**config.mk**
```make
export PLATFORM = asap7
export DESIGN_NAME = hsv_core_commit_writeback
export DESIGN_NICKNAME = d
export VERILOG_FILES = /design/src/rtl/hsv_core_commit_writeback.sv
export SDC_FILE = /design/constraint.sdc
export NUM_CORES = 1
export LEC_CHECK = 0
export BUFFER_PORTS_ARGS = -buffer_cell BUFx2_ASAP7_75t_R
export CAP_MARGIN = 15
export CELL_PAD_IN_SITES_DETAIL_PLACEMENT = 1
export CELL_PAD_IN_SITES_GLOBAL_PLACEMENT = 2
export CORE_ASPECT_RATIO = 2
export CORE_MARGIN = 1
export CORE_UTILIZATION = 35
export CORNER = BC
export DETAILED_ROUTE_END_ITERATION = 7
export GPL_TIMING_DRIVEN = 1
export PLACE_DENSITY_LB_ADDON = 0.15
export SYNTH_ARGS = -nofsm -noshare
export SYNTH_HDL_FRONTEND = slang
export SYNTH_SLANG_ARGS = --single-unit
```
**constraint.sdc**
```tcl
# times in ps, capacitances in fF
create_clock -name clk_core -period 540 [get_ports clk_core]
set_input_delay 27 -clock clk_core [delete_from_list [all_inputs] [get_ports clk_core]]
set_output_delay 27 -clock clk_core [all_outputs]
set_load 0.5 [all_outputs]
```
**src/rtl/hsv_core_commit_writeback.sv**
```systemverilog
// Commit/writeback stage: retires ALU results into the register file, maintains the
// pending-write scoreboard, counts retirements and sequences trap flush and redirect.
module hsv_core_commit_writeback #(
  parameter int                XLEN        = 32,
  parameter logic [XLEN-1:0]   TRAP_VECTOR = 32'h0000_0100,
  parameter int                RETIRE_W    = 64
) (
  input  logic                clk_core,
  input  logic                rst_core,
  input  logic                in_valid,
  output logic                in_ready,
  input  logic [4:0]          in_rd,
  input  logic                in_writeback,
  input  logic [XLEN-1:0]     in_result,
  input  logic [XLEN-1:0]     in_pc,
  input  logic                in_trap,
  input  logic                issue_set,
  input  logic [4:0]          issue_rd,
  output logic [31:0]         busy_mask,
  output logic                rf_we,
  output logic [4:0]          rf_waddr,
  output logic [XLEN-1:0]     rf_wdata,
  output logic                flush_req,
  input  logic                flush_ack,
  output logic                redirect_valid,
  output logic [XLEN-1:0]     redirect_pc,
  output logic [XLEN-1:0]     trap_pc,
  output logic [RETIRE_W-1:0] retired,
  output logic [1:0]          dbg_state_o
);

  localparam logic [1:0] ST_RUN      = 2'd0;
  localparam logic [1:0] ST_FLUSH    = 2'd1;
  localparam logic [1:0] ST_REDIRECT = 2'd2;

  // Handshake: a result transfers on a cycle where in_valid && in_ready; in_ready
  // depends on state only, and in_valid is expected to hold its payload until then.
  logic [1:0]          state_q, state_d;
  logic [31:0]         busy_q, busy_d;
  logic                rf_we_q, rf_we_d;
  logic [4:0]          rf_waddr_q, rf_waddr_d;
  logic [XLEN-1:0]     rf_wdata_q, rf_wdata_d;
  logic                flush_req_q, flush_req_d;
  logic                redirect_valid_q, redirect_valid_d;
  logic [XLEN-1:0]     redirect_pc_q, redirect_pc_d;
  logic [XLEN-1:0]     trap_pc_q, trap_pc_d;
  logic [RETIRE_W-1:0] retired_q, retired_d;

  logic fire;
  logic wr_fire;
  logic flush_done;

  assign in_ready   = (state_q == ST_RUN);
  assign fire       = in_valid & in_ready;
  assign wr_fire    = fire & ~in_trap & in_writeback & (in_rd != 5'd0);
  assign flush_done = (state_q == ST_FLUSH) & flush_req_q & flush_ack;

  always_comb begin
    state_d          = state_q;
    flush_req_d      = flush_req_q;
    redirect_valid_d = 1'b0;
    redirect_pc_d    = redirect_pc_q;
    trap_pc_d        = trap_pc_q;
    case (state_q)
      ST_RUN: begin
        flush_req_d = 1'b0;
        if (fire && in_trap) begin
          state_d     = ST_FLUSH;
          flush_req_d = 1'b1;
          trap_pc_d   = in_pc;
        end
      end
      ST_FLUSH: begin
        flush_req_d = 1'b1;
        if (flush_done) begin
          state_d          = ST_REDIRECT;
          flush_req_d      = 1'b0;
          redirect_valid_d = 1'b1;
          redirect_pc_d    = TRAP_VECTOR;
        end
      end
      ST_REDIRECT: begin
        flush_req_d = 1'b0;
        state_d     = ST_RUN;
      end
      default: begin
        flush_req_d = 1'b0;
        state_d     = ST_RUN;
      end
    endcase
  end

  always_comb begin
    rf_we_d    = wr_fire;
    rf_waddr_d = rf_waddr_q;
    rf_wdata_d = rf_wdata_q;
    if (wr_fire) begin
      rf_waddr_d = in_rd;
      rf_wdata_d = in_result;
    end
  end

  // Clear first, then set, so a same-cycle issue of the same rd stays pending.
  always_comb begin
    busy_d = busy_q;
    if (wr_fire) begin
      busy_d[in_rd] = 1'b0;
    end
    if (issue_set && (issue_rd != 5'd0) && (state_q != ST_FLUSH)) begin
      busy_d[issue_rd] = 1'b1;
    end
    if (flush_done) begin
      busy_d = '0;
    end
    busy_d[0] = 1'b0;
  end

  always_comb begin
    retired_d = retired_q;
    if (fire && !in_trap) begin
      retired_d = retired_q + {{(RETIRE_W-1){1'b0}}, 1'b1};
    end
  end

  always_ff @(posedge clk_core) begin
    if (rst_core) begin
      state_q          <= ST_RUN;
      busy_q           <= '0;
      rf_we_q          <= 1'b0;
      rf_waddr_q       <= '0;
      rf_wdata_q       <= '0;
      flush_req_q      <= 1'b0;
      redirect_valid_q <= 1'b0;
      redirect_pc_q    <= '0;
      trap_pc_q        <= '0;
      retired_q        <= '0;
    end else begin
      state_q          <= state_d;
      busy_q           <= busy_d;
      rf_we_q          <= rf_we_d;
      rf_waddr_q       <= rf_waddr_d;
      rf_wdata_q       <= rf_wdata_d;
      flush_req_q      <= flush_req_d;
      redirect_valid_q <= redirect_valid_d;
      redirect_pc_q    <= redirect_pc_d;
      trap_pc_q        <= trap_pc_d;
      retired_q        <= retired_d;
    end
  end

  assign busy_mask      = busy_q;
  assign rf_we          = rf_we_q;
  assign rf_waddr       = rf_waddr_q;
  assign rf_wdata       = rf_wdata_q;
  assign flush_req      = flush_req_q;
  assign redirect_valid = redirect_valid_q;
  assign redirect_pc    = redirect_pc_q;
  assign trap_pc        = trap_pc_q;
  assign retired        = retired_q;
  assign dbg_state_o    = state_q;

endmodule
```
### After elaboration in Yosys (flattened, before gate mapping)

Cells that the tools add are included.

| storage, ports and cells | value |
|---|---|
| register bits | 171 |
| bits of input ports | 81 |
| output and inout port bits | 203 |

| operators by class | value |
|---|---|
| $add $sub $neg | 1 |
| order comparisons | 4 |
| eq/ne operators | 4 |
| mux-type cells | 13 |
| bitwise logic cells | 11 |
| reductions and logical operators | 15 |

Operators with widths:

| operator | number |
|---|---|
| 64-bit by 1-bit adder with 64-bit output, second input constant | 1 |
| 32-bit 2-to-1 mux | 2 |
| 32-bit bitwise AND | 1 |
| 32-bit inverter | 1 |
| 32-bit OR | 1 |
| 5-bit by 6-bit less-than comparator with 1-bit output, second input constant | 2 |
| 1-bit demux with 5-bit select | 2 |
| 5-bit by 1-bit >= comparator with 1-bit output, second input constant | 2 |
| 5-bit nonzero test | 2 |
| 1-bit bitwise AND | 6 |
| 1-bit logical AND | 6 |
| 2-bit AND reduction | 3 |
| 1-bit 2-to-1 mux | 5 |
| 2-bit 2-to-1 mux | 2 |
| 2-bit by 1-bit inequality test with 1-bit output, second input constant | 2 |
| 2-bit one-hot mux with 2 select lines | 1 |
| 2-bit OR reduction | 2 |
| 2-bit by 1-bit == test with 1-bit output, second input constant | 1 |
| 2-bit logical NOT | 1 |
| 2-bit inequality test, second input constant | 1 |
| 1-bit inverter | 2 |
| 1-bit one-hot mux with 2 select lines | 1 |
| 1-bit logical NOT | 1 |

### Longest topological paths before layout

Gate-level depths: netlist of the first run.

| logic depth | value |
|---|---|
| depth in word-level cells | 9 |
| depth in mapped cells | 8 |
| depth with buffers taken out | 5 |

### Worst setup path after synthesis of the first run

OpenSTA, ideal clock, no wires.

| timing | value |
|---|---|
| path kind | register to register |
| start | reg retired_q[14], in the netlist retired[14] |
| end | reg retired_q[25], in the netlist retired[25] |
| setup time | 15.0 ps |
| arrival | 219.6 ps |
| slack | 305.4 ps |
| cell stages (with the launch flop) | 7 |
| period minus slack after synthesis | 234.6 ps |
| cell sequence | DFFHQNx1 -> OR4x1 -> OR5x1 -> OR4x1 -> BUFx2 -> XNOR2x2 -> AND2x2 |

| on the way | value |
|---|---|
| word-level cells in the longest chain between the ends | 1 |

Ends and longest elaborated chain:

| item | line | text |
|---|---|---|
| start, declared | 47 | `logic [RETIRE_W-1:0] retired_q, retired_d;` |
| start signal, assigned | 147 | `retired_q <= retired_d;` |
| 64-bit by 1-bit adder with 64-bit output | 121 | `retired_d = retired_q + {{(RETIRE_W-1){1'b0}}, 1'b1};` |

No other way between the ends.
A chain may end at the register's enable or synchronous reset.

### Final worst setup path of the first run

| timing | value |
|---|---|
| start | reg state_q[1], in the netlist dbg_state_o[1] |
| end | reg busy_q[1], in the netlist busy_mask[1] |

| on the way | value |
|---|---|
| word-level cells in the longest chain between the ends | 8 |
| elaborated cells between the ends (all ways) | 14 |
| those cells by class | eq/ne (2); mux (2); bitwise (7); reduce/logical (3) |

Ends and longest elaborated chain:

| item | line | text |
|---|---|---|
| start, declared | 38 | `logic [1:0] state_q, state_d;` |
| start signal, assigned | 138 | `state_q <= state_d;` |
| 2-bit logical NOT | 53 | `assign in_ready = (state_q == ST_RUN);` |
| 1-bit bitwise AND | 54 | `assign fire = in_valid & in_ready;` |
| 1-bit bitwise AND (3 in a row) | 55 | `assign wr_fire = fire & ~in_trap & in_writeback & (in_rd != 5'd0);` |
| 32-bit 2-to-1 mux | 106 | `if (wr_fire) begin` |
| 32-bit OR (no line) | n/a |  |
| 32-bit 2-to-1 mux | 109 | `if (issue_set && (issue_rd != 5'd0) && (state_q != ST_FLUSH)) begin` |
| end signal, assigned | 139 | `busy_q <= busy_d;` |
| end, declared | 39 | `logic [31:0] busy_q, busy_d;` |

Several ways; a longest one is shown, not always the timed one.

==> results_dict.tcl, run 1 <==
set metrics [dict create \
    status "finished clean" \
    critPathMaxFanout 47 \
    tns_ps 0 \
    slew_violations 0 \
    drtIter0Drc 164 \
    wirelength_um 4000 \
    avgSynthCellArea_um2 0.121 \
    ff2ff_setup_slack_ps 253 \
    layout_min_cycle_time_ps 287 \
    p_switching_w 0.000300 \
    fmax_ghz 3.48 \
    drt_drc_violations_left 0 \
    htreeDepth 4 \
    cts_resized 0 \
    hp-start "issue_rd[0]" \
    critical_path_buf_inv_count 1 \
    wl_per_cell_um 2.48 \
    critPathKind "reg -> reg" \
    place_ws_ps 248 \
    core.rowCount 99 \
    p_per_area_nw_per_um2 7540 \
    numCtsBuffers 17 \
    hold_buffers 137 \
    worstHoldPathType "in -> reg" \
    use_m3_pct 24.6 \
    ys_ff_latch 170 \
    whs_endpoint "busy_mask[7]" \
    clock_path_buffers 2 \
    p_seq_share_pct 40.1 \
    vias 10800 \
    timing.hold.ws_ps 5.46 \
    tritoncts "done" \
    hold_depth 3 \
    chipWidth_um 15.5 \
    die_h_um 29.0 \
    synth_top_area_share_pct 38.9 \
    seq_area_um2 49.6 \
    viasPerCell 6.70 \
    io_pins 284 \
    grt_setup_unrepaired "no" \
    ir_drop_uv 2510 \
    cpPeakStageDelay_ps 59 \
    cp_data_arrival_time_ps 342 \
    layout-drive-gt1-share_pct 44.6 \
    dieArea_um2 449 \
    async_reset_ff_share_pct 0 \
    r2r_start "dbg_state_o[1]" \
    tightest_slew_ps 181 \
    maxCapViolCount 0 \
    syn2layout_area_growth_pct 29.6 \
    busiest_layer "M3" \
    clkTransAtPathRegs_ps 11 \
    crit_family "simple AND/OR/NAND/NOR gates" \
    worst_setup_path_start_kind "register" \
    fill_cells 2516 \
    yosysMostFrequentCell "INVx1" \
    synth_area_leaders "DFFHQNx1 39%, INVx1 6.5%, OA211x2 6.4%" \
    dp.cells 1444 \
    yosysWarnings 1 \
    relSlewSlack_pct 43.3 \
    ys_seq_area_share_pct 38.9 \
    grtUsagem4_pct 3.17 \
    grt_max_degree 95 \
    grt_remaining_overflow 0 \
    p_int_w 0.000944 \
    cts.sinks 170 \
    synthTopCellsByCount "190 x INVx1, 170 x DFFHQNx1, 89 x BUFx2, 70 x OA211x2, 64 x OR4x1" \
    worst_r2r_path_depth 6 \
    grt_pass1_wl_um 5990 \
    ys_types 31 \
    cp.required_ps 594 \
    insertion_delay_ps 62 \
    critPathMostFrequentCell "AND3x1" \
    final_nets 1483 \
    finalNonFillerCells 1613 \
    drtAntennaViolNets 0 \
    drtPass1Iterations 4 \
    yosysTopAreaCell "DFFHQNx1" \
    hpwl_um 3060 \
    antenna_cells 0 \
    port_buffers 251 \
    synth_ff_type "DFFHQNx1" \
    path_cells "AND3x1, AND4x1, BUFx3, AND3x1, NAND2x1, AO32x1" \
    cp-startpoint "dbg_state_o[1]" \
    netSwitchingFraction_pct 24.1 \
    first_global_vias 10600 \
    multi_input_area_um2 62.6 \
    synth_area_um2 127 \
    post_cts.repair.setup_buffers 0 \
    worst_slack_ps 253 \
    start_util_pct 35.4 \
    cts_root_buf "BUFx8" \
    finalHoldViolCount 0 \
    r2r_end "busy_mask[1]" \
    crit_path_top_delay_cell "AND3x1" \
    finalSetupViolations 0 \
    power.leakage_nw 103 \
    track_usage_pct 10.7 \
    fin_crit_sh_pct 53.2 \
    core_um2 359 \
    clkPwrFrac_pct 49.3 \
    finalClockSkew_ps 6.03 \
    synthCells 1052 \
    crit_path_end_kind "register" \
    grtUsagem2_pct 20.8 \
    combPwrFrac_pct 10.5 \
    routabilityCongestion 0.563 \
]
## sequential cells by signal, indices dropped and copies added, names as in the netlist, 2 cells and up
| signal | count |
|---|---|
| rf_wdata | 32 |
| trap_pc | 32 |
| retired | 64 |
| dbg_state_o | 2 |
| rf_waddr | 5 |
| busy_mask | 31 |
## stage by stage
| step | power (W) | utilization [%] | instance area [um2] |
|---|---|---|---|
| global route | 0.00127 | 45.9 | 165 |
| floorplan | 0.000591 | - | 129 |
| finish | 0.00124 | 45.9 | 165 |
| global placement | 0.000623 | 40.7 | 146 |
| detailed placement | 0.000624 | 40.7 | 146 |
| CTS | 0.00125 | 45.9 | 165 |
## worst reg2reg max path: cells and delay by family, from the launching register on
| family | cells | stage delay, ps |
|---|---|---|
| AO/OA/AOI/OAI | 1 | 24 |
| buffers and inverters | 1 | 40 |
| flip-flops | 1 | 51 |
| AND/OR/NAND/NOR | 4 | 167 |
## layout make-up
cell class / instances / share of cell area, %
Multi-Input combinational cell: 600 / 38.0
Sequential cell: 170 / 30.0
Timing Repair Buffer: 391 / 17.3
Inverter: 190 / 5.05
Clock buffer: 22 / 4.13
Tap cell: 198 / 3.50
Clock inverter: 10 / 1.14
Tie cell: 32 / 0.848
## power groups by stage
stage                     Clock (W)  Combinational (W)  Sequential, W
after CTS                  0.000622           0.000131       0.000500
after floorplan                   0          0.0000777       0.000514
final                      0.000614           0.000131       0.000500
after detailed placement          0           0.000109       0.000514
after global placement            0           0.000109       0.000514
after global routing       0.000634           0.000138       0.000500
## layout by cell type, fill, tap and decap left out, drive strengths merged, types with 15 or more instances in the layout
cell type and n:
BUF 413, INV 196, DFFHQN 170, OA211 70
OR4 67, OR2 62, OR3 60, AO21 56
AND3 51, NAND2 33, TIELO 32, AND2 26
AOI21 22, OAI21 21, NOR2 21, OR5 20
XNOR2 18, NOR3 15
## worst max-delay path by stage
stage              endpoint  cells past startpoint  slack (ps)
6_report       busy_mask[1]                      6         253
5_1_grt        busy_mask[1]                      6         239
4_1_cts        busy_mask[1]                      6         255
3_5_place_dp    retired[25]                      5         248
3_3_place_gp    retired[25]                      5         249
2_1_floorplan   retired[25]                      6         305
## metal layers
layer	wire, um	share of wire (%)
M7	0	0
M6	0	0
M5	134	3.4
M4	306	7.6
M2	1420	35
M3	2140	54
## logic make-up after synthesis
group           share of synthesized area [%]
other cells                            0.0344
simple gates                             28.3
flops                                    38.9
compound gates                           18.6
xor+xnor                                 2.27
buf+inv                                  11.8
Power figures use the tool's default switching activity.
==> run 2, diff against run 1 <==
- CORE_UTILIZATION: 35 -> 30
- clock period: 540 -> 235 ps (I/O delays scaled with it)
==> run 2 against run 1 <==
Compared with the run above:
- routed wire length grew 12%
- fmax grew 24%
- combinational power rose to 2.6 times the previous value
- sequential cell count is the same
- non-clock buffer count rose by 151
- die area is 15% higher
- final area is 6.8% higher
- global-route usage is 0.28 points lower
==> results_dict.tcl, run 2 (synthesis results as in run 1) <==
set metrics [dict create \
    clock_path_buffers 2 \
    critPathMaxFanout 5 \
    crit_path_end_kind "register" \
    port_buffers 251 \
    chipWidth_um 16.6 \
    r2r_start "retired[16]" \
    cp.required_ps 289 \
    finalHoldViolCount 0 \
    worstHoldPathType "in -> reg" \
    use_m3_pct 24.6 \
    drtIter0Drc 196 \
    core.rowCount 107 \
    viasPerCell 6.50 \
    relSlewSlack_pct 65.3 \
    p_per_area_nw_per_um2 15800 \
    ir_drop_uv 7300 \
    grt_setup_unrepaired "no" \
    grtUsagem2_pct 20.1 \
    largest_register_ffs 64 \
    whs_endpoint "dbg_state_o[0]" \
    post_cts.repair.setup_buffers 0 \
    first_global_vias 11500 \
    slew_violations 0 \
    track_usage_pct 10.4 \
    final_nets 1635 \
    hp-start "in_trap" \
    finalClockSkew_ps 6.48 \
    worst_r2r_path_depth 6 \
    final_common_cell "BUFx2" \
    power.total_w 0.00279 \
    numCtsBuffers 17 \
    tightest_slew_ps 111 \
    status "finished clean" \
    hold_depth 3 \
    clkTransAtPathRegs_ps 12 \
    worst_setup_path_start_kind "register" \
    htreeDepth 4 \
    drt_drc_violations_left 0 \
    grtUsagem4_pct 2.64 \
    final_cell_mix "475 x BUFx2, 189 x INVx1, 170 x DFFHQNx1" \
    layout-drive-gt1-share_pct 50.0 \
    ff2ff_setup_slack_ps 2 \
    busiest_layer "M3" \
    antenna_cells 0 \
    fill_cells 2880 \
    wirelength_um 4480 \
    start_util_pct 30.3 \
    maxCapViolCount 0 \
    syn2layout_area_growth_pct 38.5 \
    fmax_ghz 4.30 \
    grt_max_degree 51 \
    routabilityCongestion 0.575 \
    seq_area_um2 49.6 \
    drtAntennaViolNets 0 \
    dieArea_um2 516 \
    insertion_delay_ps 63 \
    power.leakage_nw 116 \
    drtPass1Iterations 4 \
    vias 11600 \
    wl_per_cell_um 2.51 \
    grt_remaining_overflow 0 \
    layout_min_cycle_time_ps 233 \
    cts.sinks 170 \
    die_h_um 31.1 \
    tritoncts "done" \
    finalSetupViolations 0 \
    fin_crit_sh_pct 99.0 \
    grt_pass1_wl_um 6640 \
    cp_data_arrival_time_ps 286 \
    tns_ps 0 \
    hpwl_um 3390 \
    multi_input_area_um2 62.7 \
    cts_root_buf "BUFx8" \
    core_um2 420 \
    io_pins 284 \
    critPathKind "reg -> reg" \
    r2r_end "retired[53]" \
]
[run 2: cell count changes in the layout (fill, tap and decap cells not counted), sizes merged]
cell,previous run,this run
BUF,413,568
CKINVDC,4,0
OR3,60,61
[run 2: per-layer routing]
metal | vias to the layer above | share of wire, % | routed length, um
M3 | 583 | 56 | 2490
M6 | 0 | 0 | 0
M1 | 4539 | - | -
M2 | 6345 | 35 | 1590
M4 | 110 | 6.5 | 291
M5 | 0 | 2.4 | 106
M7 | - | 0 | 0
[run 2: area by class of cell]
cell class                      count  share of cell area [%]
Multi-Input combinational cell    601                    35.6
Sequential cell                   170                    28.1
Timing Repair Buffer              542                    23.2
Inverter                          190                    4.72
Clock buffer                       26                    3.69
Tap cell                          214                    3.54
Tie cell                           32                   0.794
Clock inverter                      6                   0.347
[run 2: how the worst max path moves through the flow]
stage                startpoint          end  slack [ps]  depth (start not counted)
floorplan           retired[14]  retired[25]         0.4                          6
global placement     retired[8]  retired[57]           3                          6
detailed placement   retired[7]  retired[57]           1                          6
CTS                 retired[16]  retired[53]           2                          6
global route         retired[4]  retired[57]         0.1                          6
finish              retired[16]  retired[53]           2                          6
[run 2: report_power, final]
part / switching, W / internal [W]
Sequential: 0.0000105 / 0.00114
Clock: 0.000505 / 0.000788
Combinational: 0.000150 / 0.000195
Total: 0.000665 / 0.00212
[run 2: stage by stage]
| step | hold slack, ps | std cells | instance area (um2) | worst slack (ps) | utilization [%] |
|---|---|---|---|---|---|
| floorplan | 19.3 | 1083 | 129 | 0.363 | - |
| global placement | 34.3 | 1526 | 153 | 3.45 | 36.4 |
| detailed placement | 34.3 | 1526 | 153 | 1.39 | 36.4 |
| CTS | 0.268 | 1781 | 176 | 1.71 | 42.0 |
| global route | 3.47 | 1781 | 176 | 0.105 | 42.0 |
| finish | 3.03 | 1781 | 176 | 2.41 | 42.0 |
[run 2: critical path: stages (launching register included)]
cell,delay (ps)
DFFHQNx1,47
OR4x1,36
BUFx3,20
OR4x1,34
OR4x2,42
OR4x1,29
AND3x2,14
[run 2: timing repair]
action                                 in CTS  in global routing
gates cloned                                1                  0
endpoints found under the hold margin     112                  0
hold buffers                              222                  0
setup endpoints to repair                   1                  3
pin swaps                                   1                  2
gates resized for setup                     0                  2
==> run 3, diff against run 2 <==
- SETUP_SLACK_MARGIN: default -> 30.0
==> run 3 against run 2 <==
Compared with the run above:
- sequential share of layout area decreased by 1.1 points
- combinational power grew 2%
- final area increased by 4.5%
- sequential power about the same
- die area stayed put
- worst setup slack better by 12 ps
- routed wire length grew 2.0%
- via count is 1.8% higher
- final cell count up 2.6%
- critical path depth unchanged
- critical path type unchanged
- largest cell class unchanged
==> results_dict.tcl, run 3 (synthesis results as in run 1) <==
set metrics [dict create \
    grt_pass1_wl_um 6670 \
    cp_data_arrival_time_ps 269 \
    seq_area_um2 49.7 \
    final_common_cell "BUFx2" \
    hpwl_um 3400 \
    tightest_slew_ps 77.8 \
    crit_path_end_kind "register" \
    critical_path_buf_inv_count 1 \
    clkTransAtPathRegs_ps 11 \
    ir_drop_uv 6950 \
    wl_per_cell_um 2.50 \
    first_global_vias 11500 \
    wl_m4_um 283 \
    tns_ps 0 \
    fin_util_pct 43.9 \
    cts_root_buf "BUFx8" \
    syn2layout_area_growth_pct 44.8 \
    maxCapViolCount 0 \
    viasPerCell 6.45 \
    power.leakage_nw 127 \
    finalHoldViolCount 0 \
    dieArea_um2 516 \
    finalClockSkew_ps 5.85 \
    die_h_um 31.1 \
    cp.required_ps 283 \
    clock_path_buffers 2 \
    final_nets 1682 \
    fmax_ghz 4.54 \
    cts.sinks 170 \
    htreeDepth 4 \
    wirelength_um 4570 \
    crit_path_top_delay_cell "OR5x2" \
    cpPeakStageDelay_ps 45 \
    timing.hold.ws_ps 2.26 \
    status "finished clean" \
    drt_drc_violations_left 0 \
    chipWidth_um 16.6 \
    vias 11800 \
    multi_input_area_um2 64.0 \
    p_per_area_nw_per_um2 16300 \
    routabilityCongestion 0.580 \
    crit_family "simple AND/OR/NAND/NOR gates" \
    largest_register_ffs 64 \
    relSlewSlack_pct 75.7 \
    worst_setup_path_start_kind "register" \
    start_util_pct 30.3 \
    drtAntennaViolNets 0 \
    numCtsBuffers 17 \
    track_usage_pct 10.5 \
    port_buffers 251 \
    drtPass1Iterations 4 \
    insertion_delay_ps 62 \
    core.rowCount 107 \
    ff2ff_setup_slack_ps 15 \
    layout-drive-gt1-share_pct 53.6 \
    slew_violations 0 \
    critPathKind "reg -> reg" \
    fill_cells 2932 \
    worstHoldPathType "in -> reg" \
    drtIter0Drc 191 \
    path_cells "OR5x2, OR3x2, OR4x1, BUFx6f, OR3x1, AOI21x1" \
    tritoncts "done" \
    route.layer.m2.wl_um 1570 \
    layout_min_cycle_time_ps 220 \
    grt_remaining_overflow 0 \
    fin_crit_sh_pct 93.8 \
    final_cell_mix "475 x BUFx2, 189 x INVx1, 159 x DFFHQNx1" \
    finalSetupViolations 0 \
    grt_setup_unrepaired "yes" \
    highest_layer "M5" \
    m3_wirelength_um 2560 \
    io_pins 284 \
    core_um2 420 \
    antenna_cells 0 \
    grt_max_degree 44 \
    critPathMaxFanout 8 \
]
run 3: changes by cell type in the layout (fill, tap and decap cells not counted), sizes merged:
cell	change
BUF	+46
INV	-2
OR3	+1
CKINVDC	+2
run 3: report_power, final:
part | switching [W] | internal (W) | total, W | leakage (nW)
Combinational | 0.000153 | 0.000199 | 0.000352 | 90.2
Clock | 0.000526 | 0.000975 | 0.00150 | 8.34
Sequential | 0.0000100 | 0.00114 | 0.00115 | 28.4
Total | 0.000689 | 0.00231 | 0.00300 | 127
run 3: area by class of cell:
type | count | share of cell area, %
tie cells | 32 | 0.760
inverters | 190 | 4.52
repair buffers | 588 | 24.8
multi-input cells | 602 | 34.8
flip-flops and latches | 170 | 27.0
clock buffers | 26 | 4.23
clock inverters | 6 | 0.578
well taps | 214 | 3.39
run 3: worst paths after layout:
kind / startpoint / endpoint / cells past startpoint
setup reg to reg: retired[4] / retired[57] / 6
hold reg to reg: busy_mask[30] / busy_mask[30] / 2
setup / recovery: retired[4] / retired[57] / 6
hold / removal: rst_core / retired[49] / 4
run 3: per-layer routing:
metal	track usage, %	vias to the layer above
M5	3.14	0
M6	0	0
M3	25.2	568
M4	2.84	127
M7	0	-
M2	19.1	6455
M1	-	4632
run 3: worst min-delay path, delay by kind of cell:
kind | cells | cell delay (ps)
buffers and inverters | 3 | 45
and+or+nand+nor | 1 | 17
run 3: timing repair:
action,in CTS,in global routing
resized for setup,27,16
endpoints found under the setup margin,122,102
hold buffers,224,0
gates cloned,2,1
pin swaps,32,33
hold endpoints to repair,114,0
setup buffers,20,25
run 3: through the flow:
| step | instances | setup WS [ps] | total power (W) | area (um2) |
|---|---|---|---|---|
| global route | 1828 | 9.75 | 0.00307 | 184 |
| floorplan | 1083 | 5.74 | 0.00136 | 129 |
| finish | 1828 | 14.5 | 0.00300 | 184 |
| global placement | 1524 | 11.1 | 0.00145 | 153 |
| detailed placement | 1524 | 8.20 | 0.00145 | 153 |
| CTS | 1802 | 12.9 | 0.00302 | 181 |
